Note: the PDK is modified. The flow below ran on IHP SG13G2 with a modified .lib file, in which the cells' delays, pin capacitances and power were randomly rescaled. The results are therefore not those of the original IHP SG13G2. The other PDK files (.lef, .gds, wire RC) are unchanged.

==> src/rtl/mult16_seq.sv <==
// Purpose : iterative 16x16 shift-and-add multiplier built around a 16-bit carry-lookahead adder.
// Latency : product on the 17th edge after the accept edge (18th for a negative signed result).
// Backpr. : no queueing; start is sampled only in IDLE, the pipeline stalls on busy.
//
// Ports:
//   clk    rising-edge clock
//   rst_n  asynchronous active-low reset; aborts any operation in flight
//   start  operation request, sampled only in IDLE
//   a, b   multiplicand / multiplier, captured on the accept edge
//   busy   high while the datapath iterates (RUN, NEG)
//   done   one-cycle pulse; prod is valid in this cycle
//   prod   32-bit product, held until the next result overwrites it
//
// Build option: define MULT_SIGNED_EN for two's-complement operands
// (magnitudes are multiplied and an extra NEG cycle negates the result).

module cla16 (
  input  logic [15:0] a,
  input  logic [15:0] b,
  input  logic        cin,
  output logic [15:0] sum,
  output logic        cout
);

  // Carries into bits 1..4 of a 4-bit group, fully expanded.
  function automatic logic [3:0] grp_carry(input logic [3:0] g, input logic [3:0] p,
                                           input logic ci);
    logic [3:0] c;
    c[0] = g[0] | (p[0] & ci);
    c[1] = g[1] | (p[1] & g[0]) | (p[1] & p[0] & ci);
    c[2] = g[2] | (p[2] & g[1]) | (p[2] & p[1] & g[0]) | (p[2] & p[1] & p[0] & ci);
    c[3] = g[3] | (p[3] & g[2]) | (p[3] & p[2] & g[1]) | (p[3] & p[2] & p[1] & g[0]) |
           (p[3] & p[2] & p[1] & p[0] & ci);
    return c;
  endfunction

  logic [15:0] g;
  logic [15:0] p;
  logic [3:0]  gg;
  logic [3:0]  gp;
  logic [4:0]  gc;
  logic [15:0] cin_bit;
  logic [3:0]  c0;
  logic [3:0]  c1;
  logic [3:0]  c2;
  logic [3:0]  c3;

  assign g = a & b;
  assign p = a ^ b;

  // Group generate / propagate.
  always_comb begin
    gg = '0;
    gp = '0;
    for (int k = 0; k < 4; k++) begin
      gg[k] = g[4*k+3] | (p[4*k+3] & g[4*k+2]) | (p[4*k+3] & p[4*k+2] & g[4*k+1]) |
              (p[4*k+3] & p[4*k+2] & p[4*k+1] & g[4*k]);
      gp[k] = &p[4*k +: 4];
    end
  end

  // Second-level lookahead: group carries without rippling through groups.
  assign gc[0] = cin;
  assign gc[1] = gg[0] | (gp[0] & cin);
  assign gc[2] = gg[1] | (gp[1] & gg[0]) | (gp[1] & gp[0] & cin);
  assign gc[3] = gg[2] | (gp[2] & gg[1]) | (gp[2] & gp[1] & gg[0]) |
                 (gp[2] & gp[1] & gp[0] & cin);
  assign gc[4] = gg[3] | (gp[3] & gg[2]) | (gp[3] & gp[2] & gg[1]) |
                 (gp[3] & gp[2] & gp[1] & gg[0]) | (gp[3] & gp[2] & gp[1] & gp[0] & cin);

  assign c0 = grp_carry(g[3:0],   p[3:0],   gc[0]);
  assign c1 = grp_carry(g[7:4],   p[7:4],   gc[1]);
  assign c2 = grp_carry(g[11:8],  p[11:8],  gc[2]);
  assign c3 = grp_carry(g[15:12], p[15:12], gc[3]);

  assign cin_bit = {c3[2:0], gc[3], c2[2:0], gc[2], c1[2:0], gc[1], c0[2:0], gc[0]};
  assign sum     = p ^ cin_bit;
  assign cout    = gc[4];

endmodule

module mult16_seq #(
  parameter int N_BITS = 16  // must stay 16: the datapath is tied to cla16
) (
  input  logic                  clk,
  input  logic                  rst_n,
  input  logic                  start,
  input  logic [N_BITS-1:0]     a,
  input  logic [N_BITS-1:0]     b,
  output logic                  busy,
  output logic                  done,
  output logic [2*N_BITS-1:0]   prod
);

`ifdef MULT_SIGNED_EN
  typedef enum logic [1:0] {IDLE = 2'd0, RUN = 2'd1, NEG = 2'd2, DONE = 2'd3} state_t;
`else
  typedef enum logic [1:0] {IDLE = 2'd0, RUN = 2'd1, DONE = 2'd3} state_t;
`endif

  state_t      state;
  state_t      state_nxt;
  logic [15:0] mcand;
  logic [31:0] acc;        // {acc_hi, acc_lo}
  logic [4:0]  count;
  logic [15:0] a_mag;
  logic [15:0] b_mag;
  logic [15:0] add_b;
  logic [15:0] add_sum;
  logic        add_cout;
  logic [31:0] acc_step;
  logic        run_last;

`ifdef MULT_SIGNED_EN
  logic        neg;
  // |-32768| wraps back to 16'h8000, which is correct when read as unsigned.
  assign a_mag = a[15] ? (~a + 16'd1) : a;
  assign b_mag = b[15] ? (~b + 16'd1) : b;
`else
  assign a_mag = a;
  assign b_mag = b;
`endif

  // Partial-product accumulate: add mcand into the high half when the
  // current multiplier bit is set, then shift the 33-bit {cout,sum,lo} right.
  assign add_b = acc[0] ? mcand : 16'h0;

  cla16 u_add (
    .a    (acc[31:16]),
    .b    (add_b),
    .cin  (1'b0),
    .sum  (add_sum),
    .cout (add_cout)
  );

  assign acc_step = {add_cout, add_sum, acc[15:1]};

  // Counts 0..15 are accumulate cycles; count 16 is the hand-off cycle
  // in which the finished accumulator is copied to prod.
  assign run_last = count[4];

  always_comb begin
    state_nxt = state;
    busy      = 1'b0;
    done      = 1'b0;
    case (state)
      IDLE: if (start) state_nxt = RUN;
      RUN: begin
        busy = 1'b1;
        if (run_last) begin
`ifdef MULT_SIGNED_EN
          state_nxt = neg ? NEG : DONE;
`else
          state_nxt = DONE;
`endif
        end
      end
`ifdef MULT_SIGNED_EN
      NEG: begin
        busy      = 1'b1;
        state_nxt = DONE;
      end
`endif
      DONE: begin
        done      = 1'b1;
        state_nxt = IDLE;
      end
      default: state_nxt = IDLE;
    endcase
  end

  always_ff @(posedge clk or negedge rst_n) begin
    if (!rst_n) begin
      state <= IDLE;
    end else begin
      state <= state_nxt;
    end
  end

  always_ff @(posedge clk or negedge rst_n) begin
    if (!rst_n) begin
      mcand <= 16'h0;
      acc   <= 32'h0;
      count <= 5'd0;
      prod  <= 32'h0;
`ifdef MULT_SIGNED_EN
      neg   <= 1'b0;
`endif
    end else begin
      case (state)
        IDLE: begin
          if (start) begin
            mcand <= a_mag;
            acc   <= {16'h0, b_mag};
            count <= 5'd0;
`ifdef MULT_SIGNED_EN
            neg   <= a[15] ^ b[15];
`endif
          end
        end
        RUN: begin
          if (!run_last) begin
            acc   <= acc_step;
            count <= count + 5'd1;
          end else begin
`ifdef MULT_SIGNED_EN
            if (!neg) prod <= acc;
`else
            prod <= acc;
`endif
          end
        end
`ifdef MULT_SIGNED_EN
        NEG: prod <= ~acc + 32'd1;
`endif
        default: ;
      endcase
    end
  end

endmodule
==> config.mk <==
export PLATFORM = ihp-sg13g2
export DESIGN_NAME = mult16_seq
export DESIGN_NICKNAME = d
export VERILOG_FILES = /design/src/rtl/mult16_seq.sv
export SDC_FILE = /design/constraint.sdc
export NUM_CORES = 1
export LEC_CHECK = 0
export BUFFER_PORTS_ARGS = -buffer_cell sg13g2_buf_2
export CAP_MARGIN = 20
export CORE_UTILIZATION = 55
export DETAILED_ROUTE_END_ITERATION = 10
export LIB_FILES = /design/modified/sg13g2_stdcell_typ_1p20V_25C.lib
export PLACE_DENSITY = 0.79
export SYNTH_ARGS = -nofsm -noshare
export SYNTH_HDL_FRONTEND = slang
export SYNTH_SLANG_ARGS = --single-unit
==> constraint.sdc <==
create_clock -name clk -period 1.75 [get_ports clk]
set_input_delay 0.0875 -clock clk [delete_from_list [all_inputs] [get_ports clk]]
set_output_delay 0.0875 -clock clk [all_outputs]
set_load 0.01 [all_outputs]
==> ihp-sg13g2_excerpts/config.mk <==
# Excerpt of ihp-sg13g2/config.mk
# The design's config.mk overrides what is set with ?=.
export DONT_USE_CELLS += \
sg13g2_lgcp_1 \
sg13g2_sighold \
sg13g2_slgcp_1 \
sg13g2_dfrbp_2
export IO_PLACER_V ?= Metal2
export IO_PLACER_H ?= Metal3
export MIN_ROUTING_LAYER    ?= Metal2
export MAX_ROUTING_LAYER    ?= Metal5
==> ihp-sg13g2_excerpts/tech.lef <==
# Excerpt of ihp-sg13g2/lef/sg13g2_tech.lef
LAYER Metal1
  TYPE ROUTING ;
  DIRECTION HORIZONTAL ;
  PITCH 0.42 ;
  WIDTH 0.16 ;
END Metal1
LAYER Metal2
  TYPE ROUTING ;
  DIRECTION VERTICAL ;
  PITCH 0.48 ;
  WIDTH 0.20 ;
END Metal2
LAYER Metal3
  TYPE ROUTING ;
  DIRECTION HORIZONTAL ;
  PITCH 0.42 ;
  WIDTH 0.20 ;
END Metal3
LAYER Metal4
  TYPE ROUTING ;
  DIRECTION VERTICAL ;
  PITCH 0.48 ;
  WIDTH 0.20 ;
END Metal4
LAYER Metal5
  TYPE ROUTING ;
  DIRECTION HORIZONTAL ;
  PITCH 0.42 ;
  WIDTH 0.20 ;
END Metal5
# Excerpt of ihp-sg13g2/lef/sg13g2_stdcell.lef
SITE CoreSite
  CLASS CORE ;
  SIZE 0.48 BY 3.78 ;
END CoreSite
==> ihp-sg13g2_excerpts/setRC.tcl <==
# Excerpt of ihp-sg13g2/setRC.tcl
# kohm/um and pF/um, for estimates until the routed wires are extracted.
set_layer_rc -layer Metal2 -resistance 2.53519E-03 -capacitance 1.69121E-04
set_layer_rc -layer Metal3 -resistance 1.54329E-03 -capacitance 1.82832E-04
set_layer_rc -layer Metal4 -resistance 6.31424E-04 -capacitance 1.66454E-04
set_layer_rc -layer Metal5 -resistance 6.84051E-04 -capacitance 8.57431E-05
set_wire_rc -signal -resistance 2.07259E-03 -capacitance 1.73072E-04
set_wire_rc -clock -resistance 2.48603E-03 -capacitance 1.44812E-04
==> ihp-sg13g2_excerpts/modified/cells.lib <==
/* modified .lib (not the original values) */
/* An excerpt, not the whole library; the values are the modified ones that the flow read. It holds,
   for a selection of cell families, the type with the most total area after synthesis (run 1). It
   also covers part of the worst setup path after synthesis (run 1). Delay tables are given for some
   arcs of that path, cut to the rows and columns near its slews and loads. Of an arc's conditions,
   only those that set its delay on the path are kept. Further tables are examples, with their first
   few index points only. Other cells, attributes and tables are omitted. */
/* /design/modified/sg13g2_stdcell_typ_1p20V_25C.lib (modified) */
library (sg13g2_stdcell_typ_1p20V_25C) {
  delay_model : table_lookup;
  capacitive_load_unit (1,pf);
  leakage_power_unit : "1pW";
  time_unit : "1ns";
  voltage_unit : "1V";
  nom_voltage : 1.2;
  power_lut_template (POWER_7x7ds1) {
    variable_1 : input_transition_time;
    variable_2 : total_output_net_capacitance;
  }
  lu_table_template (TIMING_DELAY_7x7ds1) {
    variable_1 : input_net_transition;
    variable_2 : total_output_net_capacitance;
  }
  power_lut_template (passive_POWER_7x1ds1) {
    variable_1 : input_transition_time;
  }
  cell (sg13g2_a21o_1) {
    area : 12.7008;
    pin (X) {
      direction : "output";
      function : "((A1*A2)+B1)";
      timing () {
        related_pin : "B1";
        timing_sense : positive_unate;
        timing_type : combinational;
        when : "(A1 * !A2)";
        cell_rise (TIMING_DELAY_7x7ds1) {
          index_1 ("0.0186, 0.0966, 0.174");
          index_2 ("0.001, 0.0234");
          values ( \
            "0.0354389, 0.0798519", \
            "0.0582556, 0.103714", \
            "0.072494, 0.119516" \
          );
        }
      }
    }
    pin (A1) {
      direction : "input";
      capacitance : 0.00263605;
      rise_capacitance : 0.00262868;
      fall_capacitance : 0.00264343;
    }
    pin (A2) {
      direction : "input";
      capacitance : 0.00272312;
      rise_capacitance : 0.00276585;
      fall_capacitance : 0.00268038;
    }
    pin (B1) {
      direction : "input";
      capacitance : 0.00255268;
      rise_capacitance : 0.00261508;
      fall_capacitance : 0.00249029;
    }
  }
  cell (sg13g2_a21oi_1) {
    area : 9.072;
    cell_leakage_power : 129.359;
    pin (Y) {
      direction : "output";
      function : "!((A1*A2)+B1)";
    }
    pin (A1) {
      direction : "input";
      capacitance : 0.0029235;
      rise_capacitance : 0.00289634;
      fall_capacitance : 0.00295066;
    }
    pin (A2) {
      direction : "input";
      capacitance : 0.00295801;
      rise_capacitance : 0.00300295;
      fall_capacitance : 0.00291307;
    }
    pin (B1) {
      direction : "input";
      capacitance : 0.00279194;
      rise_capacitance : 0.00286034;
      fall_capacitance : 0.00272356;
    }
  }
  cell (sg13g2_a221oi_1) {
    area : 14.5152;
    pin (Y) {
      direction : "output";
      function : "!((A1*A2)+(B1*B2)+C1)";
      timing () {
        related_pin : "B1";
        timing_sense : negative_unate;
        timing_type : combinational;
        when : "(A1 * !A2 * B2 * !C1)";
        cell_rise (TIMING_DELAY_7x7ds1) {
          index_1 ("0.0186, 0.0966");
          index_2 ("0.001, 0.0234, 0.039");
          values ( \
            "0.0639419, 0.198475, 0.290637", \
            "0.0818104, 0.218387, 0.310948" \
          );
        }
      }
    }
    pin (A1) {
      direction : "input";
      capacitance : 0.00287755;
      rise_capacitance : 0.00285301;
      fall_capacitance : 0.00290209;
    }
    pin (A2) {
      direction : "input";
      capacitance : 0.0029124;
      rise_capacitance : 0.00295924;
      fall_capacitance : 0.00286556;
    }
    pin (B1) {
      direction : "input";
      capacitance : 0.00283679;
      rise_capacitance : 0.00282872;
      fall_capacitance : 0.00284486;
    }
    pin (B2) {
      direction : "input";
      capacitance : 0.00292997;
      rise_capacitance : 0.00299269;
      fall_capacitance : 0.00286726;
    }
    pin (C1) {
      direction : "input";
      capacitance : 0.00277022;
      rise_capacitance : 0.00284537;
      fall_capacitance : 0.00269508;
    }
  }
  cell (sg13g2_and2_1) {
    area : 9.072;
    cell_leakage_power : 205.039;
    pin (X) {
      direction : "output";
      function : "(A*B)";
    }
    pin (A) {
      direction : "input";
      capacitance : 0.00333075;
      rise_capacitance : 0.00333312;
      fall_capacitance : 0.00332837;
    }
    pin (B) {
      direction : "input";
      capacitance : 0.00332232;
      rise_capacitance : 0.00339224;
      fall_capacitance : 0.00325239;
    }
  }
  cell (sg13g2_and3_1) {
    area : 12.7008;
    pin (X) {
      direction : "output";
      function : "(A*B*C)";
      timing () {
        related_pin : "C";
        timing_sense : positive_unate;
        timing_type : combinational;
        cell_rise (TIMING_DELAY_7x7ds1) {
          index_1 ("0.174, 0.3294");
          index_2 ("0.001, 0.0234, 0.039");
          values ( \
            "0.137501, 0.207223, 0.247057", \
            "0.166032, 0.238443, 0.278277" \
          );
        }
      }
    }
    pin (A) {
      direction : "input";
      capacitance : 0.00332179;
      rise_capacitance : 0.00331247;
      fall_capacitance : 0.00333111;
    }
    pin (B) {
      direction : "input";
      capacitance : 0.00329388;
      rise_capacitance : 0.00334905;
      fall_capacitance : 0.0032387;
    }
    pin (C) {
      direction : "input";
      capacitance : 0.00330445;
      rise_capacitance : 0.00337536;
      fall_capacitance : 0.00323354;
    }
  }
  cell (sg13g2_buf_1) {
    area : 7.2576;
    cell_leakage_power : 116.936;
    pin (X) {
      direction : "output";
      function : "A";
    }
    pin (A) {
      direction : "input";
      capacitance : 0.0026029;
      rise_capacitance : 0.00263664;
      fall_capacitance : 0.00256916;
    }
  }
  cell (sg13g2_buf_8) {
    area : 23.5872;
    pin (X) {
      direction : "output";
      function : "A";
      timing () {
        related_pin : "A";
        timing_sense : positive_unate;
        timing_type : combinational;
        cell_rise (TIMING_DELAY_7x7ds1) {
          index_1 ("0.0186, 0.0966");
          index_2 ("0.001, 0.1872");
          values ( \
            "0.0385506, 0.0888106", \
            "0.0646382, 0.11571" \
          );
        }
      }
    }
    pin (A) {
      direction : "input";
      capacitance : 0.00985065;
      rise_capacitance : 0.0100152;
      fall_capacitance : 0.00968613;
    }
  }
  cell (sg13g2_dfrbpq_1) {
    area : 48.9888;
    cell_leakage_power : 551.357;
    pin (Q) {
      direction : "output";
      function : "IQ";
      timing () {
        related_pin : "CLK";
        timing_sense : non_unate;
        timing_type : rising_edge;
        cell_rise (TIMING_DELAY_7x7ds1) {
          index_1 ("0.0186, 0.0966");
          index_2 ("0.001, 0.0234");
          values ( \
            "0.137555, 0.194969", \
            "0.170617, 0.228538" \
          );
        }
      }
    }
    pin (CLK) {
      direction : "input";
      capacitance : 0.00360058;
      rise_capacitance : 0.00386016;
      fall_capacitance : 0.00329775;
      internal_power () {
        rise_power (passive_POWER_7x1ds1) {
          index_1 ("0.0186, 0.0966, 0.174");
          values ( \
            "0.00961072, 0.00927463, 0.0092976" \
          );
        }
      }
    }
    pin (D) {
      direction : "input";
      capacitance : 0.00184551;
      rise_capacitance : 0.00183239;
      fall_capacitance : 0.00185864;
    }
    pin (RESET_B) {
      direction : "input";
      capacitance : 0.00661266;
      rise_capacitance : 0.00662557;
      fall_capacitance : 0.00660189;
    }
    ff (IQ,IQN) {
      clear : "RESET_B'";
      clocked_on : "CLK";
      next_state : "D";
    }
  }
  cell (sg13g2_inv_1) {
    area : 5.4432;
    cell_leakage_power : 57.3329;
    pin (Y) {
      direction : "output";
      function : "!(A)";
      timing () {
        related_pin : "A";
        timing_sense : negative_unate;
        timing_type : combinational;
        cell_rise (TIMING_DELAY_7x7ds1) {
          index_1 ("0.0186, 0.0966, 0.174");
          index_2 ("0.001, 0.0234, 0.039");
          values ( \
            "0.0168631, 0.0696155, 0.105072", \
            "0.0326634, 0.104451, 0.14132", \
            "0.0405566, 0.132045, 0.173214" \
          );
        }
      }
    }
    pin (A) {
      direction : "input";
      capacitance : 0.00361299;
      rise_capacitance : 0.00367819;
      fall_capacitance : 0.00354779;
    }
  }
  cell (sg13g2_mux2_1) {
    area : 18.144;
    cell_leakage_power : 339.948;
    pin (X) {
      direction : "output";
      function : "(!S*A0)+(S*A1)";
      timing () {
        related_pin : "A0";
        timing_sense : positive_unate;
        timing_type : combinational;
        cell_rise (TIMING_DELAY_7x7ds1) {
          index_1 ("0.0186, 0.0966");
          index_2 ("0.001, 0.0234");
          values ( \
            "0.0793178, 0.150218", \
            "0.114972, 0.186207" \
          );
        }
      }
      internal_power () {
        related_pin : "S";
        rise_power (POWER_7x7ds1) {
          index_1 ("0.0186, 0.0966, 0.174");
          index_2 ("0.001, 0.0234, 0.039");
          values ( \
            "0.00707988, 0.00737675, 0.0073982", \
            "0.00700864, 0.00729045, 0.007336", \
            "0.0069843, 0.00721089, 0.00725894" \
          );
        }
      }
    }
    pin (A0) {
      direction : "input";
      capacitance : 0.0035591;
      rise_capacitance : 0.00361345;
      fall_capacitance : 0.00350474;
    }
    pin (A1) {
      direction : "input";
      capacitance : 0.0036923;
      rise_capacitance : 0.00374643;
      fall_capacitance : 0.00363817;
    }
    pin (S) {
      direction : "input";
      capacitance : 0.0064644;
      rise_capacitance : 0.00652364;
      fall_capacitance : 0.00640516;
    }
  }
  cell (sg13g2_nand2_1) {
    area : 7.2576;
    cell_leakage_power : 121.868;
    pin (Y) {
      direction : "output";
      function : "!(A*B)";
    }
    pin (A) {
      direction : "input";
      capacitance : 0.00401144;
      rise_capacitance : 0.00406942;
      fall_capacitance : 0.00395347;
    }
    pin (B) {
      direction : "input";
      capacitance : 0.00413959;
      rise_capacitance : 0.00430348;
      fall_capacitance : 0.00397568;
    }
  }
  cell (sg13g2_nand3_1) {
    area : 9.072;
    pin (Y) {
      direction : "output";
      function : "!(A*B*C)";
      timing () {
        related_pin : "C";
        timing_sense : negative_unate;
        timing_type : combinational;
        cell_fall (TIMING_DELAY_7x7ds1) {
          index_1 ("0.0186, 0.0966");
          index_2 ("0.001, 0.0234, 0.039");
          values ( \
            "0.0377197, 0.127059, 0.188392", \
            "0.0547093, 0.147684, 0.209346" \
          );
        }
      }
    }
    pin (A) {
      direction : "input";
      capacitance : 0.00400288;
      rise_capacitance : 0.00405288;
      fall_capacitance : 0.00395288;
    }
    pin (B) {
      direction : "input";
      capacitance : 0.00418319;
      rise_capacitance : 0.00432972;
      fall_capacitance : 0.00403666;
    }
    pin (C) {
      direction : "input";
      capacitance : 0.00414105;
      rise_capacitance : 0.00430935;
      fall_capacitance : 0.00397275;
    }
  }
  cell (sg13g2_nor2b_1) {
    area : 9.072;
    cell_leakage_power : 109.417;
    pin (Y) {
      direction : "output";
      function : "!(A+!B_N)";
      timing () {
        related_pin : "A";
        timing_sense : negative_unate;
        timing_type : combinational;
        cell_rise (TIMING_DELAY_7x7ds1) {
          index_1 ("0.0186, 0.0966, 0.174");
          index_2 ("0.001, 0.0234");
          values ( \
            "0.0264915, 0.126066", \
            "0.0436906, 0.15252", \
            "0.0529622, 0.177602" \
          );
        }
      }
    }
    pin (A) {
      direction : "input";
      capacitance : 0.00286501;
      rise_capacitance : 0.00293743;
      fall_capacitance : 0.00279259;
    }
    pin (B_N) {
      direction : "input";
      capacitance : 0.00222061;
      rise_capacitance : 0.00225021;
      fall_capacitance : 0.00219103;
    }
  }
  cell (sg13g2_o21ai_1) {
    area : 9.072;
    cell_leakage_power : 181.095;
    pin (Y) {
      direction : "output";
      function : "!((A1+A2)*B1)";
      timing () {
        related_pin : "A1";
        timing_sense : negative_unate;
        timing_type : combinational;
        cell_fall (TIMING_DELAY_7x7ds1) {
          index_1 ("0.0186, 0.0966");
          index_2 ("0.001, 0.0234");
          values ( \
            "0.0528307, 0.161178", \
            "0.0834619, 0.201273" \
          );
        }
      }
      internal_power () {
        related_pin : "B1";
        rise_power (POWER_7x7ds1) {
          index_1 ("0.0186, 0.0966");
          index_2 ("0.001, 0.0234");
          values ( \
            "0.000966638, 0.00125977", \
            "0.000879099, 0.00112505" \
          );
        }
      }
    }
    pin (A1) {
      direction : "input";
      capacitance : 0.00407958;
      rise_capacitance : 0.00419166;
      fall_capacitance : 0.00396749;
    }
    pin (A2) {
      direction : "input";
      capacitance : 0.00404213;
      rise_capacitance : 0.00426832;
      fall_capacitance : 0.00381593;
    }
    pin (B1) {
      direction : "input";
      capacitance : 0.00388365;
      rise_capacitance : 0.00399254;
      fall_capacitance : 0.00377476;
    }
  }
  cell (sg13g2_or2_1) {
    area : 9.072;
    cell_leakage_power : 175.789;
    pin (X) {
      direction : "output";
      function : "(A+B)";
      timing () {
        related_pin : "A";
        timing_sense : positive_unate;
        timing_type : combinational;
        cell_rise (TIMING_DELAY_7x7ds1) {
          index_1 ("0.0186, 0.0966, 0.174");
          index_2 ("0.001, 0.0234, 0.039");
          values ( \
            "0.0479117, 0.10399, 0.140908", \
            "0.0795008, 0.136024, 0.172987", \
            "0.0998725, 0.157134, 0.194063" \
          );
        }
      }
    }
    pin (A) {
      direction : "input";
      capacitance : 0.00249344;
      rise_capacitance : 0.00248389;
      fall_capacitance : 0.00250297;
    }
    pin (B) {
      direction : "input";
      capacitance : 0.00232009;
      rise_capacitance : 0.00237245;
      fall_capacitance : 0.00226772;
    }
  }
  cell (sg13g2_xnor2_1) {
    area : 14.5152;
    cell_leakage_power : 157.761;
    pin (Y) {
      direction : "output";
      function : "!(A^B)";
      timing () {
        related_pin : "A";
        timing_sense : non_unate;
        timing_type : combinational;
        cell_rise (TIMING_DELAY_7x7ds1) {
          index_1 ("0.0186, 0.0966, 0.174");
          index_2 ("0.001, 0.0234");
          values ( \
            "0.0386212, 0.132355", \
            "0.0581758, 0.155194", \
            "0.0703235, 0.174921" \
          );
        }
      }
    }
    pin (A) {
      direction : "input";
      capacitance : 0.00556557;
      rise_capacitance : 0.00559843;
      fall_capacitance : 0.00553271;
    }
    pin (B) {
      direction : "input";
      capacitance : 0.00503743;
      rise_capacitance : 0.00505851;
      fall_capacitance : 0.00501634;
    }
  }
}
(results with the modified .lib)
== The excerpt's cells in the synthesized netlist (run 1) ==
Instances and area
  dfrbpq_1: number 87, total area 4262.0 sq um
  mux2_1: number 39, total area 707.6 sq um
  o21ai_1: number 52, total area 471.7 sq um
  nand2_1: number 59, total area 428.2 sq um
  a21oi_1: number 39, total area 353.8 sq um
  xnor2_1: number 19, total area 275.8 sq um
  buf_1: number 30, total area 217.7 sq um
  nand3_1: number 20, total area 181.4 sq um
  nor2b_1: number 20, total area 181.4 sq um
  inv_1: number 23, total area 125.2 sq um
  and2_1: number 13, total area 117.9 sq um
  a221oi_1: number 7, total area 101.6 sq um
  a21o_1: number 7, total area 88.9 sq um
  or2_1: number 5, total area 45.4 sq um
  buf_8: number 1, total area 23.6 sq um
  and3_1: number 1, total area 12.7 sq um
  types not in the excerpt (11): number 61, total area 641.8 sq um
  all cells: number 483, total area 8236.8 sq um

== Slew, load and delay along the worst setup path after synthesis (run 1) ==
Ideal clock, no wire load.
Launch
  path type: reg2reg
  clock arrival at the launching flip-flop: 0.0000 ns
Arc by arc
  dfrbpq_1: timing arc CLK -> Q, edges rise -> rise, input transition 0.0000 ns, load capacitance 0.0100 pF, cell delay 0.1527 ns
  buf_8: timing arc A -> X, edges rise -> rise, input transition 0.0456 ns, load capacitance 0.0250 pF, cell delay 0.0541 ns
  nand3_1: timing arc C -> Y, edges rise -> fall, input transition 0.0187 ns, load capacitance 0.0058 pF, cell delay 0.0567 ns
  a221oi_1: timing arc B1 -> Y, edges fall -> rise, input transition 0.0530 ns, load capacitance 0.0080 pF, cell delay 0.1143 ns
  a221oi_1: timing arc A2 -> Y, edges rise -> fall, input transition 0.1131 ns, load capacitance 0.0112 pF, cell delay 0.0949 ns
  a21o_2: timing arc A2 -> X, edges fall -> fall, input transition 0.0784 ns, load capacitance 0.0119 pF, cell delay 0.1130 ns
  o21ai_1: timing arc A1 -> Y, edges fall -> rise, input transition 0.0296 ns, load capacitance 0.0197 pF, cell delay 0.2307 ns
  and3_1: timing arc C -> X, edges rise -> rise, input transition 0.2606 ns, load capacitance 0.0044 pF, cell delay 0.1643 ns
  buf_4: timing arc A -> X, edges rise -> rise, input transition 0.0386 ns, load capacitance 0.0196 pF, cell delay 0.0668 ns
  o21ai_1: timing arc A1 -> Y, edges rise -> fall, input transition 0.0259 ns, load capacitance 0.0058 pF, cell delay 0.0792 ns
  a221oi_1: timing arc A1 -> Y, edges fall -> rise, input transition 0.0620 ns, load capacitance 0.0026 pF, cell delay 0.0919 ns
  a21o_1: timing arc B1 -> X, edges rise -> rise, input transition 0.0688 ns, load capacitance 0.0018 pF, cell delay 0.0518 ns
End of the path
  arrival: 1.2705 ns
  data required time: 1.6492 ns
  path slack: 0.3787 ns

(results with the modified .lib)
==> impl_metrics.py, run 1 <==
metrics = {
    "status": {
        "status": "finished, violations left",
        "violations": "max-fanout violations",
    },
    "floorplanning": {
        "coreArea_um2": 14700,
        "die_area_um2": 24800,
        "initial_utilization_pct": 55.9,
        "core.rowCount": 32,
        "die_h_um": 157,
        "tapCellCount": 0,
        "die_x_um": 157,
        "num_io_pins": 69,
    },
    "setup_path": {
        "worstReg2RegEnd": "acc[29]",
        "arrival_ns": 1.67,
        "path_class": "reg -> reg",
        "worstPathMaxFanout": 8,
        "worst-r2r-cell-count": 11,
        "r2r_setup_slack_ns": 0.22,
        "r2r_start": "acc[0]",
        "cp-start-kind": "flop",
        "cp-end-kind": "flop",
        "cp_data_required_time_ns": 1.88,
    },
    "hold_path": {
        "hold_path.class": "in -> async",
    },
    "final_layout": {
        "fin_cells": 595,
        "num_antenna_cells": 0,
        "fin_nets": 623,
        "area_growth_pct": 14.6,
        "utilization_pct": 64.0,
        "layout-drive-gt1-share_pct": 14.6,
    },
    "synthesis": {
        "synth-simple-area-share_pct": 15.5,
        "synth_area_leader_cell": "dfrbpq_1",
        "synth.top_cell.area_share_pct": 51.7,
        "synth_xor_area_share_pct": 4.58,
        "avgSynthCellArea_um2": 17.1,
        "ys_seq_area_share_pct": 51.7,
        "ys_warn_count": 1,
        "synth_mux_area_share_pct": 8.59,
        "synth_compound_area_share_pct": 14.4,
        "synth_comb_area_leader": "simple AND/OR/NAND/NOR gates",
        "synth_area_um2": 8240,
        "yosysMostFrequentCell": "dfrbpq_1",
        "synth_area_leaders": "dfrbpq_1 (52%), mux2_1 (8.6%), o21ai_1 (5.7%)",
        "ys_top_cells_by_count": "dfrbpq_1 (87), nand2_1 (59), o21ai_1 (52)",
        "ys_dominant_reg_cell": "dfrbpq_1",
        "yosysUniqueCellTypes": 27,
        "synth_cells": 483,
        "synth-seq-cells": 87,
        "synth.net_count": 518,
    },
    "route": {
        "wl_metal2_mm": 8.10,
        "drc": 0,
        "wl_per_cell_um": 24.9,
        "finalWirelength_mm": 14.8,
        "dr_wl_metal3_mm": 6.32,
        "wl_metal4_um": 380,
        "drt_iter0_markers": 274,
        "firstDrtPassIters": 4,
        "vias": 3673,
        "viasPerCell": 6.17,
        "postRouteAntennaNets": 0,
    },
    "timing": {
        "fin_crit_sh_pct": 87.6,
        "setup_viol": 0,
        "fmax_mhz": 652,
        "rsz0062_at_grt": "no",
        "post-route-min-period_ns": 1.53,
        "hold_viol_final": 0,
        "finClkSkew_ns": 0.00294,
        "setup_tns_ns": 0,
        "drv_slew": 0,
        "worstMarginPinSlew_ns": 0.303,
        "slew_headroom_pct": 87.9,
        "drv_fanout": 1,
    },
    "clocking": {
        "postCtsHoldBufs": 6,
        "cts_root_buffer": "buf_4",
        "tritoncts": "built",
        "clock-sinks": 87,
        "cts_max_level": 4,
        "path_clk_slew_ns": 0.03,
        "cts_resized": 0,
        "cts_setup_buffers": 0,
        "clk_latency_ns": 0.23,
        "cts_buffers": 17,
        "cts_max_path_buffers": 2,
    },
    "grt": {
        "grt_first_pass_wirelength_mm": 24.1,
        "track_usage_pct": 8.40,
        "grt_pass1_vias": 3777,
        "antenna_found_initial": 0,
        "grt_overflow": 0,
        "grt_max_degree": 17,
    },
    "power": {
        "powerDensity_nw_per_um2": 900,
        "ir_worst_vdd_mv": 11.2,
        "finalPower_mw": 8.50,
        "p_leak_nw": 484,
    },
    "place": {
        "dp_hpwl_mm": 11.4,
        "dp.cells": 563,
        "port_buffers": 68,
        "place_congestion": 0.477,
    },
    "run": {
        "max-cap-violations": 0,
    },
}
-- sequential cells by signal, summed over array words and instances (netlist names) --
signal and cells:
state 2, prod 32, count 5, acc 32
mcand 16
-- cell usage in the layout, fill, tap and decap left out, types with 12 or more instances in the layout --
| master | instances |
|---|---|
| buf_8 | 16 |
| nor2_1 | 12 |
| a22oi_1 | 14 |
| and2_1 | 13 |
| mux2_1 | 39 |
| buf_2 | 69 |
| xnor2_1 | 19 |
| buf_1 | 48 |
| inv_1 | 32 |
| o21ai_1 | 52 |
| dfrbpq_1 | 87 |
| nand3_1 | 20 |
| nor2b_1 | 20 |
| nand2_1 | 59 |
| a21oi_1 | 39 |
-- per-stage QoR --
step / hold WS, ns / instance area [um2] / setup WS, ns
final: 0.0204 / 9440 / 0.217
after global routing: 0.00463 / 9440 / 0.119
after CTS: 0.0117 / 9440 / 0.249
after detailed placement: 0.230 / 8910 / 0.282
after global placement: 0.223 / 8910 / 0.359
after floorplan: 0.173 / 8240 / 0.379
-- per-layer routing --
metal	vias up	global-route usage, %	share of wire [%]
Metal1	1945	-	-
Metal2	1655	22.2	55
Metal3	71	12.5	43
Metal4	2	0	2.6
Metal5	-	0	0.16
-- how the worst max path moves through the flow --
stage               startpoint       to  slack (ns)  depth (start not counted)
global placement       acc[16]  acc[29]        0.36                         10
detailed placement      acc[0]  acc[29]        0.28                         11
CTS                     acc[0]  acc[29]        0.25                         11
global route            acc[0]  acc[29]        0.12                         11
finish                  acc[0]  acc[29]        0.22                         11
floorplan              acc[16]  acc[29]        0.38                         11
-- cells by family (layout without fill, tap and decap cells) --
family                 Yosys count  count (layout)
flip-flops                      87              87
multiplexers                    39              39
AO/OA/AOI/OAI                  120             120
XOR/XNOR                        26              26
buffers and inverters           60             172
AND/OR/NAND/NOR                151             151
-- worst max-delay path: stages, from the launching register on --
cell	delay, ns
dfrbpq_1	0.19
buf_1	0.13
nand3b_1	0.11
nand3b_1	0.09
nand3_1	0.07
nand3_1	0.11
o21ai_1	0.13
buf_1	0.11
and3_1	0.19
o21ai_1	0.14
a221oi_1	0.12
a21o_1	0.06
-- area by class of cell --
class / count / area (um2)
clock buffer: 17 / 392
clock inverter: 9 / 49.0
fill: 754 / 5300
inverter: 23 / 125
multi-input combinational: 336 / 3540
sequential: 87 / 4260
timing repair buffer: 123 / 1070
-- power breakdown --
| part | switching [mW] | total (mW) | internal (mW) |
|---|---|---|---|
| registers | 0.554 | 4.08 | 3.53 |
| clock network | 0.605 | 1.22 | 0.613 |
| logic | 2.05 | 3.20 | 1.15 |
Note: power is estimated with default switching activity, not from simulation.
==> inputs of run 2 (changes only) <==
--- a/config.mk
+++ b/config.mk
@@ -7,10 +7,9 @@
 export LEC_CHECK = 0
 export BUFFER_PORTS_ARGS = -buffer_cell sg13g2_buf_2
 export CAP_MARGIN = 20
-export CORE_UTILIZATION = 55
+export CORE_UTILIZATION = 42
 export DETAILED_ROUTE_END_ITERATION = 10
 export LIB_FILES = /design/modified/sg13g2_stdcell_typ_1p20V_25C.lib
-export PLACE_DENSITY = 0.79
 export SYNTH_ARGS = -nofsm -noshare
 export SYNTH_HDL_FRONTEND = slang
 export SYNTH_SLANG_ARGS = --single-unit
==> constraint.sdc (replaced) <==
create_clock -name clk -period 1.6 [get_ports clk]
set_input_delay 0.08 -clock clk [delete_from_list [all_inputs] [get_ports clk]]
set_output_delay 0.08 -clock clk [all_outputs]
set_load 0.01 [all_outputs]
(results with the modified .lib)
==> run 2 against run 1 <==
Compared with the run above: routed wire length rose by 2.0%; worst hold slack got worse by 0.0059 ns; combinational power rose by 11%; sequential share of layout area fell by 1.6 points; sequential power rose by 9.3%; the run still ends with max-fanout violations unresolved; final area rose by 3.7%; total power rose by 20%; largest cell class unchanged; critical path depth fell by 2.
==> impl_metrics.py, run 2 (same netlist as run 1, synthesis figures left out) <==
metrics = {
    "status": {
        "status": "finished, violations left",
        "violations": "max-fanout violations",
    },
    "floorplanning": {
        "die_area_um2": 30600,
        "tapCellCount": 0,
        "initial_utilization_pct": 43.3,
        "coreArea_um2": 19000,
        "die_x_um": 175,
        "num_io_pins": 69,
        "core.rowCount": 36,
        "die_h_um": 175,
    },
    "power": {
        "p_leak_nw": 814,
        "powerDensity_nw_per_um2": 1040,
        "ir_worst_vdd_mv": 11.2,
        "finalPower_mw": 10.2,
    },
    "final_layout": {
        "area_growth_pct": 18.9,
        "fill_cells": 1062,
        "num_antenna_cells": 0,
        "top_regs": "acc (32), prod (32), mcand (16)",
        "utilization_pct": 51.5,
        "fin_nets": 625,
        "mostFrequentLayoutCells": "dfrbpq_1 (87), buf_2 (78), nand2_1 (59), o21ai_1 (52), buf_1 (45)",
        "layout-drive-gt1-share_pct": 16.2,
        "final_common_cell": "dfrbpq_1",
    },
    "setup_path": {
        "crit_chain": "nand3_1 -> a221oi_1 -> a221oi_1 -> a21o_2 -> o21ai_1 -> and3_1 -> o21ai_1 -> a221oi_1 -> a21o_1",
        "arrival_ns": 1.52,
        "worstPathMaxFanout": 6,
        "cp_slowest_cell": "dfrbpq_1",
        "path_class": "reg -> reg",
        "crit_path_max_incr_delay_ns": 0.21,
        "worst-r2r-cell-count": 9,
        "cp-start-kind": "flop",
        "cp-end-kind": "flop",
        "crit_top_cell": "a221oi_1",
        "cp_data_required_time_ns": 1.70,
    },
    "timing": {
        "post-route-min-period_ns": 1.42,
        "finalHoldWorstSlack_ns": 0.0145,
        "worst_slack_ns": 0.185,
        "finClkSkew_ns": 0.00784,
        "drv_fanout": 1,
        "drv_slew": 0,
        "slew_headroom_pct": 88.0,
        "hold_viol_final": 0,
        "setup_viol": 0,
        "worstMarginPinSlew_ns": 0.301,
        "rsz0062_at_grt": "no",
        "fin_crit_sh_pct": 88.5,
        "fmax_mhz": 707,
        "setup_tns_ns": 0,
    },
    "grt": {
        "grt_overflow": 0,
        "track_usage_pct": 6.86,
        "grt_max_degree": 17,
        "antenna_found_initial": 0,
        "grt_pass1_vias": 3819,
        "grt_first_pass_wirelength_mm": 24.3,
    },
    "route": {
        "firstDrtPassIters": 4,
        "drc": 0,
        "vias": 3695,
        "wl_per_cell_um": 25.3,
        "drt_iter0_markers": 240,
        "postRouteAntennaNets": 0,
        "finalWirelength_mm": 15.1,
        "viasPerCell": 6.19,
    },
    "place": {
        "port_buffers": 68,
        "preCtsSetupSlack_ns": 0.202,
        "place_congestion": 0.478,
        "dp_hpwl_mm": 11.3,
    },
    "clocking": {
        "cts_root_buffer": "buf_8",
        "clock-sinks": 87,
        "path_clk_slew_ns": 0.02,
        "cts_max_level": 4,
        "cts_buffers": 17,
        "tritoncts": "built",
        "cts_resized": 0,
        "cts_max_path_buffers": 2,
        "clk_latency_ns": 0.21,
    },
    "hold_path": {
        "hold_path.class": "in -> reg",
        "hold_depth": 3,
    },
    "run": {
        "max-cap-violations": 0,
    },
}
==> run 2: cell count changes in the layout (fill, tap and decap cells not counted), sizes merged <==
| cell | previous run | this run |
|---|---|---|
| buf | 134 | 141 |
| dlygate4sd3 | 6 | 1 |
==> run 2: cell type report <==
| type | count | area, um2 | share of cell area [%] |
|---|---|---|---|
| Clock inverter | 9 | 49.0 | 0.500 |
| Timing Repair Buffer | 125 | 1070 | 10.9 |
| Inverter | 23 | 125 | 1.28 |
| Sequential cell | 87 | 4260 | 43.5 |
| Multi-Input combinational cell | 336 | 3540 | 36.2 |
| Clock buffer | 17 | 749 | 7.65 |
==> run 2: report_power, final <==
| part | switching, mW | internal [mW] |
|---|---|---|
| combinational | 2.23 | 1.33 |
| sequential | 0.602 | 3.86 |
| clock | 0.818 | 1.32 |
| total | 3.65 | 6.51 |
==> run 2: per-layer routing <==
layer / wire [um] / share of wire [%] / track usage, %
Metal5: 0 / 0 / 0
Metal4: 329 / 2.2 / 0
Metal3: 6860 / 45 / 10.9
Metal2: 7930 / 52 / 17.2
==> run 2: stage by stage <==
stage / cells / instance area, um2
after floorplan: 483 / 8240
after CTS: 597 / 9790
after global routing: 597 / 9790
after global placement: 570 / 8980
final: 597 / 9790
after detailed placement: 570 / 8980
==> run 2: critical path: cells and delay by family (launching register included) <==
kind,cells,cell delay (ns)
flops,1,0.21
compound gates,7,0.80
simple gates,2,0.30
==> run 2: final timing paths <==
| check | start | end | slack, ns |
|---|---|---|---|
| worst max-delay path | acc[16] | acc[29] | 0.18 |
| worst min-delay path | a[15] | mcand[15] | 0.01 |
| worst max register to register | acc[16] | acc[29] | 0.18 |
| worst min register to register | count[1] | count[1] | 0.23 |
| max in group asynchronous | rst_n | mcand[2] | 1.06 |
| min in group asynchronous | rst_n | acc[31] | 0.08 |
==> run 2: what timing repair did <==
item | CTS | global route
endpoints found under the setup margin | 0 | 0
endpoints found under the hold margin | 1 | 0
setup buffers | 0 | 0
hold buffers | 1 | 0
==> inputs of run 3 (changes only) <==
==> constraint.sdc (replaced) <==
create_clock -name clk -period 1.6 [get_ports clk]
set_input_delay 0.08 -clock clk [delete_from_list [all_inputs] [get_ports clk]]
set_output_delay 0.08 -clock clk [all_outputs]
set_load 0.1 [all_outputs]
(results with the modified .lib)
==> run 3 against run 2 <==
Compared with the run above: the run still ends with max-fanout violations unresolved; die area unchanged; register-to-register slack worse by 0.05 ns; fmax down 3.2%; routed wire length is 0.72% lower; first-iteration DRC count up 11%; worst setup slack got worse by 0.047 ns; count of clock-buffer cells in the layout unchanged; critical endpoint is now acc[30]; combinational power is 32% higher; global-route usage is the same.
==> impl_metrics.py, run 3 (same netlist as run 1, synthesis figures left out) <==
metrics = {
    "status": {
        "status": "finished, violations left",
        "violations": "max-fanout violations",
    },
    "setup_path": {
        "path_class": "reg -> reg",
        "worstSetupStartpoint": "acc[16]",
        "crit_family": "compound AO/OA/AOI/OAI gates",
        "crit_chain": "nand3_1 -> a221oi_1 -> a221oi_1 -> a21o_2 -> o21ai_1 -> and3_1 -> a21oi_1 -> o21ai_1 -> a21o_1",
        "cp_slowest_cell": "dfrbpq_1",
        "crit_path_max_incr_delay_ns": 0.21,
        "cp-end-kind": "flop",
        "arrival_ns": 1.56,
        "cp_data_required_time_ns": 1.70,
        "cp-start-kind": "flop",
        "cp_num_buf_inv": 0,
        "r2r_start": "acc[16]",
        "worstPathMaxFanout": 6,
    },
    "grt": {
        "metal4_usage_pct": 0.0442,
        "busiest_layer": "Metal2",
        "grt.metal3_usage_pct": 10.9,
        "grt_max_degree": 17,
        "use_metal2_pct": 17.2,
        "antenna_found_initial": 0,
        "track_usage_pct": 6.86,
        "grt_overflow": 0,
        "grt_first_pass_wirelength_mm": 24.3,
        "grt_pass1_vias": 3828,
    },
    "timing": {
        "worstMarginPinSlew_ns": 0.294,
        "setup_tns_ns": 0,
        "post-route-min-period_ns": 1.46,
        "setup_viol": 0,
        "drv_fanout": 1,
        "drv_slew": 0,
        "slew_headroom_pct": 88.3,
        "fmax_mhz": 684,
        "finClkSkew_ns": 0.0176,
        "fin_crit_sh_pct": 91.4,
        "rsz0062_at_grt": "no",
        "finalHoldWorstSlack_ns": 0.0153,
        "hold_viol_final": 0,
    },
    "floorplanning": {
        "core.rowCount": 36,
        "num_io_pins": 69,
        "initial_utilization_pct": 43.3,
        "coreArea_um2": 19000,
        "die_area_um2": 30600,
        "die_x_um": 175,
        "tapCellCount": 0,
        "die_h_um": 175,
    },
    "final_layout": {
        "fin_nets": 626,
        "num_antenna_cells": 0,
        "final-seq-area_um2": 4260,
        "fill_cells": 1063,
        "layout-drive-gt1-share_pct": 16.2,
        "final_common_cell": "dfrbpq_1",
        "top_regs": "acc (32), prod (32), mcand (16)",
        "mostFrequentLayoutCells": "dfrbpq_1 (87), buf_2 (78), nand2_1 (59), o21ai_1 (52), buf_1 (45)",
        "area_growth_pct": 19.1,
        "multi_input_area_um2": 3540,
    },
    "clocking": {
        "cts_root_buffer": "buf_8",
        "postCtsHoldBufs": 2,
        "tritoncts": "built",
        "clk_latency_ns": 0.22,
        "path_clk_slew_ns": 0.02,
        "clock-sinks": 87,
        "cts_buffers": 17,
        "cts_resized": 0,
        "cts_max_path_buffers": 2,
        "cts_max_level": 4,
        "cts_setup_buffers": 0,
    },
    "route": {
        "viasPerCell": 6.12,
        "postRouteAntennaNets": 0,
        "drt_iter0_markers": 267,
        "wl_per_cell_um": 25.1,
        "drc": 0,
        "finalWirelength_mm": 15.0,
        "firstDrtPassIters": 4,
        "vias": 3661,
    },
    "run": {
        "max-cap-violations": 0,
    },
    "place": {
        "dp_hpwl_mm": 11.4,
        "port_buffers": 68,
        "place_congestion": 0.478,
    },
    "hold_path": {
        "min_from": "a[15]",
        "hold_path.class": "in -> reg",
    },
    "power": {
        "p_leak_nw": 813,
        "powerDensity_nw_per_um2": 1150,
        "ir_worst_vdd_mv": 26.6,
    },
}
## run 3: layer usage
layer   vias up  wire length, um
Metal1     1940                -
Metal2     1636             7810
Metal3       85             6770
Metal4        0              421
Metal5        -                0
## run 3: final cells by class
| class | instances | share of cell area (%) |
|---|---|---|
| clock buffer | 17 | 7.64 |
| clock inverter | 9 | 0.499 |
| inverter | 23 | 1.28 |
| multi-input combinational | 336 | 36.1 |
| sequential | 87 | 43.4 |
| timing repair buffer | 126 | 11.0 |
## run 3: tightest hold or removal path: stages
cell,delay (ns)
buf_2,0.04
nand2_1,0.02
o21ai_1,0.04
## run 3: worst paths after layout
check / to / slack (ns) / cells past startpoint
max: acc[30] / 0.14 / 9
max in group asynchronous: mcand[2] / 1.07 / 4
min in group asynchronous: acc[31] / 0.09 / 1
min: mcand[15] / 0.02 / 3
max reg2reg: acc[30] / 0.14 / 9
min reg2reg: count[1] / 0.23 / 1
## run 3: through the flow
stage	utilization (%)	total power, mW	cell area (um2)	setup slack, ns	cells
after floorplan	-	8.01	8240	0.229	483
after global placement	47.2	9.07	8980	0.233	570
after detailed placement	47.2	9.18	8980	0.186	570
after CTS	51.6	11.4	9810	0.173	598
after global routing	51.6	12.0	9810	0.0436	598
final	51.6	11.3	9810	0.137	598
## run 3: power breakdown
group / internal, mW / switching (mW)
clock network: 1.32 / 0.811
logic: 1.34 / 3.35
registers: 3.86 / 0.604
total: 6.52 / 4.77
